## config.mk

```make
export PLATFORM = asap7
export DESIGN_NAME = seq_shift_add_multiplier_flat
export DESIGN_NICKNAME = d
export VERILOG_FILES = /design/src/rtl/seq_shift_add_multiplier_if.sv /design/src/rtl/seq_shift_add_multiplier.sv /design/src/flat_wrapper.sv
export SDC_FILE = /design/constraint.sdc
export NUM_CORES = 1
export LEC_CHECK = 0
export BUFFER_PORTS_ARGS = -buffer_cell BUFx2_ASAP7_75t_R
export CORE_MARGIN = 2
export CORE_UTILIZATION = 38
export CORNER = WC
export DETAILED_ROUTE_END_ITERATION = 8
export GPL_ROUTABILITY_DRIVEN = 0
export SLEW_MARGIN = 20
export SYNTH_ARGS = -nofsm -noshare
export SYNTH_HDL_FRONTEND = slang
export SYNTH_SLANG_ARGS = --single-unit
export TNS_END_PERCENT = 30
```

## constraint.sdc

```tcl
# times in ps, capacitances in fF
create_clock -name clk -period 1000 [get_ports clk]
set_input_delay 100 -clock clk [delete_from_list [all_inputs] [get_ports clk]]
set_output_delay 100 -clock clk [all_outputs]
set_load 10 [all_outputs]
```

## src/rtl/seq_shift_add_multiplier_if.sv

```systemverilog
// rtl/seq_shift_add_multiplier_if.sv - operand/result handshake bundle for the shift-add multiplier
interface seq_shift_add_multiplier_if #(
  parameter int WIDTH = 8
);
  logic               in_valid;
  logic               in_ready;
  logic [WIDTH-1:0]   in_a;
  logic [WIDTH-1:0]   in_b;
  logic               in_signed;
  logic               out_valid;
  logic               out_ready;
  logic [2*WIDTH-1:0] out_product;
  logic               busy;

  modport master (
    output in_valid, in_a, in_b, in_signed, out_ready,
    input  in_ready, out_valid, out_product, busy
  );

  modport slave (
    input  in_valid, in_a, in_b, in_signed, out_ready,
    output in_ready, out_valid, out_product, busy
  );
endinterface

```

## src/rtl/seq_shift_add_multiplier.sv

```systemverilog
// rtl/seq_shift_add_multiplier.sv - iterative radix-2 shift-add multiplier, signed/unsigned per transaction
module seq_shift_add_multiplier #(
  parameter int WIDTH = 8,
  parameter int CNT_W = $clog2(WIDTH + 1)
) (
  input  logic                      clk,
  input  logic                      rst_n,
  seq_shift_add_multiplier_if.slave bus
);
  localparam int                 PW       = 2 * WIDTH;
  localparam logic [WIDTH-1:0]   ONE_W    = WIDTH'(1);
  localparam logic [PW-1:0]      ONE_P    = PW'(1);
  localparam logic [CNT_W-1:0]   LAST_CNT = CNT_W'(WIDTH - 1);
  localparam logic [CNT_W-1:0]   ONE_C    = CNT_W'(1);

  typedef enum logic [1:0] {
    IDLE = 2'd0,
    BUSY = 2'd1,
    DONE = 2'd2
  } state_t;

  state_t           state_q, state_d;
  logic [WIDTH-1:0] mag_a_q, mag_a_d;
  logic [WIDTH-1:0] mag_b_q, mag_b_d;
  logic [PW-1:0]    acc_q, acc_d;
  logic [CNT_W-1:0] cnt_q, cnt_d;
  logic             neg_q, neg_d;
  logic [PW-1:0]    product_q, product_d;

  logic [PW-1:0]    addend;
  logic [PW-1:0]    acc_next;
  logic             a_is_neg;
  logic             b_is_neg;

  always_comb begin
    state_d   = state_q;
    mag_a_d   = mag_a_q;
    mag_b_d   = mag_b_q;
    acc_d     = acc_q;
    cnt_d     = cnt_q;
    neg_d     = neg_q;
    product_d = product_q;

    a_is_neg  = bus.in_signed & bus.in_a[WIDTH-1];
    b_is_neg  = bus.in_signed & bus.in_b[WIDTH-1];

    // Single adder: the multiplicand is shifted into place by the iteration count.
    addend    = mag_b_q[0] ? (PW'(mag_a_q) << cnt_q) : '0;
    acc_next  = acc_q + addend;

    case (state_q)
      IDLE: begin
        if (bus.in_valid) begin
          // The most-negative value's magnitude still fits in WIDTH unsigned bits.
          mag_a_d = a_is_neg ? (~bus.in_a + ONE_W) : bus.in_a;
          mag_b_d = b_is_neg ? (~bus.in_b + ONE_W) : bus.in_b;
          neg_d   = a_is_neg ^ b_is_neg;
          acc_d   = '0;
          cnt_d   = '0;
          state_d = BUSY;
        end
      end
      BUSY: begin
        acc_d   = acc_next;
        mag_b_d = mag_b_q >> 1;
        cnt_d   = cnt_q + ONE_C;
        if (cnt_q == LAST_CNT) begin
          product_d = neg_q ? (~acc_next + ONE_P) : acc_next;
          state_d   = DONE;
        end
      end
      DONE: begin
        if (bus.out_ready) begin
          state_d = IDLE;
        end
      end
      default: begin
        state_d = IDLE;
      end
    endcase
  end

  always_ff @(posedge clk or negedge rst_n) begin
    if (!rst_n) begin
      state_q   <= IDLE;
      mag_a_q   <= '0;
      mag_b_q   <= '0;
      acc_q     <= '0;
      cnt_q     <= '0;
      neg_q     <= 1'b0;
      product_q <= '0;
    end else begin
      state_q   <= state_d;
      mag_a_q   <= mag_a_d;
      mag_b_q   <= mag_b_d;
      acc_q     <= acc_d;
      cnt_q     <= cnt_d;
      neg_q     <= neg_d;
      product_q <= product_d;
    end
  end

  assign bus.in_ready    = (state_q == IDLE);
  assign bus.out_valid   = (state_q == DONE);
  assign bus.busy        = (state_q != IDLE);
  assign bus.out_product = product_q;
endmodule

```

## src/flat_wrapper.sv

```systemverilog
// flat-port wrapper written by rule: the top's interface ports become plain ports
module seq_shift_add_multiplier_flat 
#(
  parameter int WIDTH = 8,
  parameter int CNT_W = $clog2(WIDTH + 1)
)
  (clk, rst_n, bus_in_valid, bus_in_a, bus_in_b, bus_in_signed, bus_out_ready, bus_in_ready, bus_out_valid, bus_out_product, bus_busy);
  seq_shift_add_multiplier_if #(.WIDTH(WIDTH)) bus_i ();
  input  logic clk;
  input  logic rst_n;
  input wire logic [$bits(bus_i.in_valid)-1:0] bus_in_valid;
  input wire logic [$bits(bus_i.in_a)-1:0] bus_in_a;
  input wire logic [$bits(bus_i.in_b)-1:0] bus_in_b;
  input wire logic [$bits(bus_i.in_signed)-1:0] bus_in_signed;
  input wire logic [$bits(bus_i.out_ready)-1:0] bus_out_ready;
  output wire logic [$bits(bus_i.in_ready)-1:0] bus_in_ready;
  output wire logic [$bits(bus_i.out_valid)-1:0] bus_out_valid;
  output wire logic [$bits(bus_i.out_product)-1:0] bus_out_product;
  output wire logic [$bits(bus_i.busy)-1:0] bus_busy;
  assign bus_i.in_valid = bus_in_valid;
  assign bus_i.in_a = bus_in_a;
  assign bus_i.in_b = bus_in_b;
  assign bus_i.in_signed = bus_in_signed;
  assign bus_i.out_ready = bus_out_ready;
  assign bus_in_ready = bus_i.in_ready;
  assign bus_out_valid = bus_i.out_valid;
  assign bus_out_product = bus_i.out_product;
  assign bus_busy = bus_i.busy;
  seq_shift_add_multiplier #(.WIDTH(WIDTH), .CNT_W(CNT_W)) u_core (.clk(clk), .rst_n(rst_n), .bus(bus_i));
endmodule
```

### Word-level counts from Yosys, hierarchy flattened

Index checks and enable logic that the tools add are counted.

* $add $sub $neg: 5
* equal/unequal tests: 6
* shift-type cells: 1
* muxes and demuxes: 14
* bitwise logic cells: 6
* reductions and logical operators: 7

Operators with widths (count)
* two-way mux 16 bit: 3
* case mux 16 bit (2 select lines): 1
* two-way mux 8 bit: 3
* adder 16 x 1 -> 16 bit, second input constant: 1
* adder 16 bit: 1
* adder 8 x 1 -> 8 bit, second input constant: 2
* NOT 16 bit: 1
* NOT 8 bit: 2
* case mux 8 bit (2 select lines): 1
* << shifter 8 x 4 -> 16 bit: 1
* case mux 4 bit (2 select lines): 1
* two-way mux 2 bit: 3
* case mux 2 bit (3 select lines): 1
* AND reduction 2 bit: 3
* adder 4 x 1 -> 4 bit, second input constant: 1
* equality test 4 x 3 -> 1 bit, second input constant: 1
* two-way mux 4 bit: 1
* != test 2 bit, second input constant: 2
* nonzero test 2 bit: 2
* AND reduction 3 bit: 1
* AND 1 bit: 2
* equality test 2 x 1 -> 1 bit, second input constant: 1
* equality test 2 bit, second input constant: 1
* logical NOT 2 bit: 1
* other kinds (2): 2

* register bits: 55
* input bits: 21
* output and inout bits: 19
* logic and storage cells: 46

### Logic depth before layout (Yosys ltp)

Gate-level depths: netlist of run 1.

* depth after elaboration: 6
* mapped depth: 14
* mapped depth without buffers: 12

### Worst setup path before layout of run 1

Ideal clock, no wire load.

* kind: reg2reg
* from: register u_core.mag_b_q[0]
* to: register u_core.product_q[14], in the netlist u_core.bus.out_product[14]
* library setup time: 36.6 ps
* data arrival time: 732.5 ps
* data required time: 963.4 ps
* slack: 230.9 ps
* stages on the path, launching flop included: 14
* path buffers: 1
* period minus slack after synthesis: 769.1 ps
* cells stage by stage: DFFASRHQNx1 > INVx2 > AND3x1 > BUFx2 > OA21x2 > AOI21x1 > OR4x1 > AOI221x1 > AO21x1 > AND3x4 > AND5x1 > AO31x2 > XNOR2x2 > AOI21x1

* longest elaborated chain between the ends: 5

RTL lines
* start: declaration: line seq_shift_add_multiplier.sv:24 `logic [WIDTH-1:0] mag_b_q, mag_b_d;`
* start signal: assignment: line seq_shift_add_multiplier.sv:95 `mag_b_q <= mag_b_d;`
* two-way mux 16 bit (*): line seq_shift_add_multiplier.sv:48 `addend = mag_b_q[0] ? (PW'(mag_a_q) << cnt_q) : '0;`
* adder 16 bit (*): line seq_shift_add_multiplier.sv:49 `acc_next = acc_q + addend;`
* NOT 16 bit: line seq_shift_add_multiplier.sv:68 `product_d = neg_q ? (~acc_next + ONE_P) : acc_next;`
* adder 16 x 1 -> 16 bit: line seq_shift_add_multiplier.sv:68
* two-way mux 16 bit (*): line seq_shift_add_multiplier.sv:68
* end signal: assignment: line seq_shift_add_multiplier.sv:99 `product_q <= product_d;`
* end: declaration: line seq_shift_add_multiplier.sv:28 `logic [PW-1:0] product_q, product_d;`

Every way passes the cells marked *; elsewhere a longest branch is shown, timed or not.
A chain may end at the register's enable or synchronous reset.

### Final worst setup path of run 1

* from: register u_core.cnt_q[0]
* to: register u_core.product_q[14], in the netlist u_core.bus.out_product[14]

* longest elaborated chain between the ends: 6
* elaborated cells on any way between the ends: 8
* classes of those cells: 2 x add/sub; 1 x eq/ne; 1 x shift; 2 x mux; 1 x bitwise; 1 x reduce/logical

RTL lines
* start: declaration: line seq_shift_add_multiplier.sv:26 `logic [CNT_W-1:0] cnt_q, cnt_d;`
* start signal: assignment: line seq_shift_add_multiplier.sv:97 `cnt_q <= cnt_d;`
* << shifter 8 x 4 -> 16 bit: line seq_shift_add_multiplier.sv:48
* two-way mux 16 bit: line seq_shift_add_multiplier.sv:48
* adder 16 bit: line seq_shift_add_multiplier.sv:49
* NOT 16 bit: line seq_shift_add_multiplier.sv:68
* adder 16 x 1 -> 16 bit: line seq_shift_add_multiplier.sv:68
* two-way mux 16 bit: line seq_shift_add_multiplier.sv:68

Parallel ways exist; a longest one is shown, timed or not.

==> metrics.yaml, run 1 <==
floorplanning:
  core-area_sq_um: 179
  dieArea_sq_um: 310
  boundaryPins: 40
  initial_core_util: 0.393
  row_count: 49
  die_x_um: 17.6
  die_y_um: 17.6
logic_synthesis:
  synth-main-ff-cell: "DFFASRHQNx1"
  synth-seq-cells: 55
  seq_area_frac_synth: 0.296
  synthTopCellsByArea: "DFFASRHQNx1 30%, XNOR2x2 6.6%, OA21x2 4.6%, AND3x1 4.1%, AO21x1 4.0%"
  syn_area_per_cell_sq_um: 0.136
  synth.yosys.warnings: 1
  yosys.area.top_type_share: 0.296
  synth.distinct_cells: 45
  synth_cells: 517
  yosysTopAreaCell: "DFFASRHQNx1"
  netlist_area_sq_um: 70.5
  async_reset_ff_frac: 1.00
clock_network:
  root_buffer: "BUFx4"
  cts_resized: 0
  clock_latency_ps: 90
  cts_tree: "built"
  hold_buffers: 0
  cts.htree.levels: 2
  cts_setup_buffers: 0
  clkTransAtPathRegs_ps: 49
  cts_buffers: 5
  clk_path_buf_depth: 2
  cts_num_sinks: 55
timing:
  slew_headroom: 0.280
  period_minus_slack_ps: 897
  worst_slack_ps: 103
  timing.fmax_ghz: 1.11
  final_max_slew_viol_count: 0
  tightest_slew_ps: 230
  whs_ps: 16.2
  rsz0062_at_grt: "false"
  fin_crit_sh: 0.897
  setup_viol: 0
  hold_violations: 0
  setup-tns-final_ps: 0
  skew_ps: 7.29
final_layout:
  fin_nets: 615
  stdcell_area_sq_um: 77.4
  finalNonFillerCells: 693
  drive_above_1_share: 0.368
  n_antenna_cell: 0
  n_fill_cell: 918
  utilization: 0.432
  area_growth_pct: 9.81
detailed_routing:
  drc: 0
  ant_nets: 0
  vias_per_cell: 7.25
  wl_per_cell_um: 2.08
  drt-initial-drc-count: 149
  vias: 5027
  drt_wl_total_um: 1440
  drt_first_pass_iters: 4
worst_setup_path:
  critPathMaxFanout: 23
  crit_path_start: "u_core.cnt_q[0]"
  worstPathArrival_ps: 953
  endpoint_kind: "flip-flop"
  critPathKind: "reg2reg"
  startpoint_type: "flip-flop"
  worst_ep_required_time_ps: 1056
  timing.rr.start: "u_core.cnt_q[0]"
global_route:
  overflow: 0
  grt_pass1_vias: 4488
  grt_usage: 0.0554
  grt_start_max_net_pins: 30
  grt_pass1_wl_um: 2250
power:
  power_density_mw_per_mm2: 6920
  peakVddDrop_mv: 2.12
  p_leak_nw: 719
  power_mw: 0.536
place:
  place_ws_ps: 116
  dp.cells: 685
  hpwl_um: 1130
  placed_area_sq_um: 76.5
  port-buffer-count: 39
flow_run:
  maxCapViolCount: 0
min_path:
  worstHoldPathType: "in2async"
status:
  status: "finished, final reports clean"
==> layout make-up <==
cell class | count | area [sq um] | share of cell area
clock inverters | 2 | 0.190 | 0.00245
repair buffers | 46 | 3.37 | 0.0435
tie cells | 55 | 2.41 | 0.0311
clock buffers | 6 | 0.685 | 0.00885
inverters | 47 | 2.13 | 0.0275
flip-flops and latches | 55 | 20.8 | 0.269
well taps | 98 | 2.86 | 0.0369
multi-input cells | 384 | 44.9 | 0.580
==> routing by layer <==
metal  global-route usage  vias to the layer above  wire length, um  share of wire
M5                0.00906                        0               25          0.017
M2                  0.131                     2835              596           0.41
M1                      -                     1939                -              -
M6                      0                        0                0              0
M7                      0                        -                0              0
M4                 0.0181                       16              117          0.081
M3                  0.110                      237              701           0.49
==> worst paths after layout <==
kind / endpoint / slack [ps] / depth (start not counted)
min reg2reg: u_core.mag_b_q[6] / 81 / 1
min in group clk: u_core.state_q[1] / 39 / 3
max: u_core.bus.out_product[14] / 103 / 13
max in group asynchronous: u_core.acc_q[1] / 807 / 2
min: u_core.bus.out_product[4] / 16 / 1
max reg2reg: u_core.bus.out_product[14] / 103 / 13
==> Yosys cell counts, drive strengths merged, types with 22 or more instances <==
| library cell | number |
|---|---|
| DFFASRHQN | 55 |
| INV | 47 |
| AND3 | 34 |
| XNOR2 | 33 |
| AO21 | 32 |
| OA21 | 32 |
| BUF | 30 |
| OR3 | 26 |
| NAND2 | 24 |
| OA211 | 23 |
| AND2 | 22 |
| OAI21 | 22 |
==> logic make-up after synthesis <==
| kind of cell | Yosys count | synth area share |
|---|---|---|
| flip-flops | 55 | 0.296 |
| buffers and inverters | 77 | 0.0664 |
| AND/OR/NAND/NOR | 158 | 0.210 |
| AO/OA/AOI/OAI | 172 | 0.306 |
| other | 1 | 0.000621 |
| XOR/XNOR | 47 | 0.108 |
| adder cells (fa/ha/maj) | 7 | 0.0130 |
==> critical path: stages, from the launching register on <==
cell and delay [ps]:
DFFASRHQNx1 94, BUFx2 81, INVx2 68, OR4x1 78, OA222x2 65, XNOR2x1 39, OR4x1 73, AOI221x1 63
AO21x1 58, AND3x4 53, AND5x1 76, AO31x2 38, XNOR2x2 56, AOI21x1 18
==> sequential cells by signal, summed over array words and instances (netlist names) <==
signal	cells
u_core.acc_q	16
u_core.bus.out_product	16
u_core.mag_a_q	8
u_core.mag_b_q	8
u_core.cnt_q	4
u_core.state_q	2
u_core.neg_q	1
==> where the power goes <==
| group | switching, mW | leakage (nW) | internal [mW] |
|---|---|---|---|
| clock network | 0.0171 | 14.7 | 0.0107 |
| logic | 0.216 | 575 | 0.180 |
| registers | 0.0250 | 129 | 0.0862 |
| total | 0.258 | 719 | 0.277 |
==> cells in the final DEF, fill, tap and decap left out, types with 2 or more instances in the layout <==
| master | Yosys | routed |
|---|---|---|
| DFFASRHQNx1 | 55 | 55 |
| TIEHIx1 | 1 | 55 |
| BUFx2 | 25 | 45 |
| INVx1 | 42 | 42 |
| AND3x1 | 33 | 33 |
| OA21x2 | 32 | 32 |
| AO21x1 | 32 | 32 |
| XNOR2x2 | 29 | 29 |
| OR3x1 | 26 | 26 |
| NAND2x1 | 23 | 23 |
| OA211x2 | 23 | 23 |
| AND2x2 | 22 | 22 |
| OAI21x1 | 22 | 22 |
| NOR2x1 | 19 | 19 |
| OAI22x1 | 15 | 15 |
| XOR2x2 | 13 | 13 |
| OR2x2 | 13 | 13 |
| AOI21x1 | 9 | 9 |
| AO221x1 | 8 | 8 |
| MAJx2 | 7 | 7 |
| AO211x2 | 6 | 6 |
| AO31x2 | 6 | 6 |
| INVx2 | 5 | 5 |
| OR4x1 | 5 | 5 |
| AND4x1 | 5 | 5 |
| AO32x1 | 5 | 5 |
| BUFx4 | 0 | 5 |
| XNOR2x1 | 4 | 4 |
| AOI221x1 | 4 | 4 |
| AOI22x1 | 3 | 3 |
| NOR3x1 | 3 | 3 |
| AO22x1 | 2 | 2 |
| OA31x2 | 2 | 2 |
| NAND3x1 | 2 | 2 |
| AND4x2 | 2 | 2 |
| AND5x1 | 2 | 2 |
No activity file was read; power rests on OpenSTA's default activity.
==> run 2, diff against run 1 <==
--- a/config.mk
+++ b/config.mk
@@ -6,6 +6,7 @@
 export NUM_CORES = 1
 export LEC_CHECK = 0
 export BUFFER_PORTS_ARGS = -buffer_cell BUFx2_ASAP7_75t_R
+export CORE_ASPECT_RATIO = 0.6
 export CORE_MARGIN = 2
 export CORE_UTILIZATION = 38
 export CORNER = WC
==> run 2 against run 1 <==
Effect of this change:
- clock skew rose by 2.8 ps
- worst setup slack improved by 7.9 ps
- via count rose by 3.8%
- combinational power barely moved
- global-route usage rose by 0.34 points
- flip-flop and latch count did not move
- clock power rose by 7%
- fmax rose by 0.88%
- hold slack improved by 0.95 ps
- sequential power rose by 4%
- wire length rose by 8.1%
- critical path type unchanged
==> metrics.yaml, run 2 (synthesized netlist as in run 1, its figures left out) <==
status:
  status: "finished, final reports clean"
worst_setup_path:
  critPathKind: "reg2reg"
  reg2reg_depth: 12  # -1
  critPathMaxFanout: 11  # -52%
  startpoint_type: "flip-flop"
  r2r-end: "u_core.bus.out_product[14]"
  worst_ep_required_time_ps: 1061  # +5 ps
  worstPathArrival_ps: 950  # -3 ps
  ff2ff_setup_slack_ps: 111  # +8 ps
  endpoint_kind: "flip-flop"
  timing.rr.start: "u_core.mag_b_q[0]"
global_route:
  grt.busiest_layer: "M2"
  grt_use_m4: 0.0198  # +0.00168
  grt_usage: 0.0588  # +0.00338
  grt_pass1_vias: 4512  # +0.53%
  grt_start_max_net_pins: 36  # +20%
  grt_use_m3: 0.0955  # -0.0150
  overflow: 0  # unchanged
  grt_util_m2: 0.164  # +0.0327
  grt_pass1_wl_um: 2400  # +6.3%
clock_network:
  cts.htree.levels: 2  # unchanged
  clkTransAtPathRegs_ps: 54  # +4 ps
  root_buffer: "BUFx4"
  cts_setup_buffers: 0  # unchanged
  cts_num_sinks: 55  # unchanged
  cts_buffers: 5  # unchanged
  hold_buffers: 0  # unchanged
  cts_resized: 0  # unchanged
  clk_path_buf_depth: 2  # unchanged
  clock_latency_ps: 92  # +3 ps
  cts_tree: "built"
final_layout:
  area_growth_pct: 9.39
  utilization: 0.430  # -0.00208
  final_cell_mix: "55 x DFFASRHQNx1, 55 x TIEHIx1, 45 x BUFx2"
  finalNonFillerCells: 672  # -3.0%
  n_antenna_cell: 0  # unchanged
  drive_above_1_share: 0.369  # +0.00106
  fin_nets: 616  # +0.16%
floorplanning:
  die_x_um: 21.6  # +22%
  die_y_um: 14.5  # -17%
  core-area_sq_um: 180  # +0.11%
  row_count: 38  # -22%
  initial_core_util: 0.393  # -0.000416
  boundaryPins: 40  # unchanged
  dieArea_sq_um: 314  # +1.2%
power:
  peakVddDrop_mv: 1.83  # -14%
  power_density_mw_per_mm2: 7010  # +1.3%
  p_leak_nw: 722  # +0.39%
timing:
  hold_violations: 0  # unchanged
  setup_viol: 0  # unchanged
  timing.fmax_ghz: 1.12  # +0.88%
  setup-tns-final_ps: 0  # unchanged
  slew_headroom: 0.289  # +0.00900
  rsz0062_at_grt: "false"
  fin_crit_sh: 0.889  # -0.00786
  period_minus_slack_ps: 889  # -7.86 ps
  final_max_slew_viol_count: 0  # unchanged
  worst_slack_ps: 111  # +7.86 ps
  tightest_slew_ps: 228  # -2.88 ps
  skew_ps: 10.0  # +2.75 ps
  whs_ps: 17.2  # +0.951 ps
detailed_routing:
  wl_per_cell_um: 2.32  # +11%
  drt_first_pass_iters: 6  # +2
  ant_nets: 0  # unchanged
  vias: 5218  # +3.8%
  drc: 0  # unchanged
  drt-initial-drc-count: 175  # +17%
  drt_wl_total_um: 1560  # +8.1%
  vias_per_cell: 7.76  # +7.0%
min_path:
  worstHoldPathType: "in2async"
place:
  hpwl_um: 1250  # +11%
  place_ws_ps: 123  # +7.50 ps
  port-buffer-count: 39  # unchanged
  dp.cells: 664  # -3.1%
flow_run:
  maxCapViolCount: 0  # unchanged
[run 2: cell types whose count changed in the layout (fill, tap and decap cells not counted), sizes merged]
cell and delta:
BUF +1, INV -1, CKINVDC +1
[run 2: cell type report]
class | instances | area, sq um
clock buffer | 6 | 0.714
inverter | 47 | 2.13
tie | 55 | 2.41
fill | 896 | 102
multi-input combinational | 384 | 44.9
clock inverter | 2 | 0.423
timing repair buffer | 47 | 3.46
sequential | 55 | 20.8
tap | 76 | 2.22
[run 2: worst max path at each step]
stage / slack (ps) / endpoint / cells after the start / from
2_1_floorplan: 231 / u_core.bus.out_product[14] / 13 / u_core.mag_b_q[0]
3_3_place_gp: 135 / u_core.bus.out_product[14] / 13 / u_core.cnt_q[1]
3_5_place_dp: 123 / u_core.bus.out_product[14] / 12 / u_core.cnt_q[0]
4_1_cts: 119 / u_core.bus.out_product[14] / 12 / u_core.cnt_q[0]
5_1_grt: 82 / u_core.bus.out_product[14] / 12 / u_core.cnt_q[0]
6_report: 111 / u_core.bus.out_product[14] / 12 / u_core.mag_b_q[0]
[run 2: critical path, cell delays in order (launching register included)]
cell	delay, ps
DFFASRHQNx1	149
INVx2	57
AND3x1	111
OA21x2	69
XNOR2x1	22
OR4x1	80
AOI221x1	66
AO21x1	58
AND3x4	52
AND5x1	77
AO31x2	38
XNOR2x2	55
AOI21x1	17
[run 2: layer usage]
layer  wire, um  share of wire
M7            0              0
M6            0              0
M5           41          0.026
M4          176           0.11
M3          632           0.41
M2          706           0.45
[run 2: power breakdown]
part / switching, mW / leakage [nW] / internal [mW]
clock: 0.0182 / 16.2 / 0.0116
combinational: 0.214 / 576 / 0.181
sequential: 0.0288 / 129 / 0.0862
[run 2: stage by stage]
| stage | instance area (sq um) | power (mW) |
|---|---|---|
| floorplan | 72.8 | 0.475 |
| global placement | 76.0 | 0.509 |
| detailed placement | 76.0 | 0.511 |
| CTS | 77.1 | 0.541 |
| global route | 77.1 | 0.562 |
| finish | 77.1 | 0.541 |
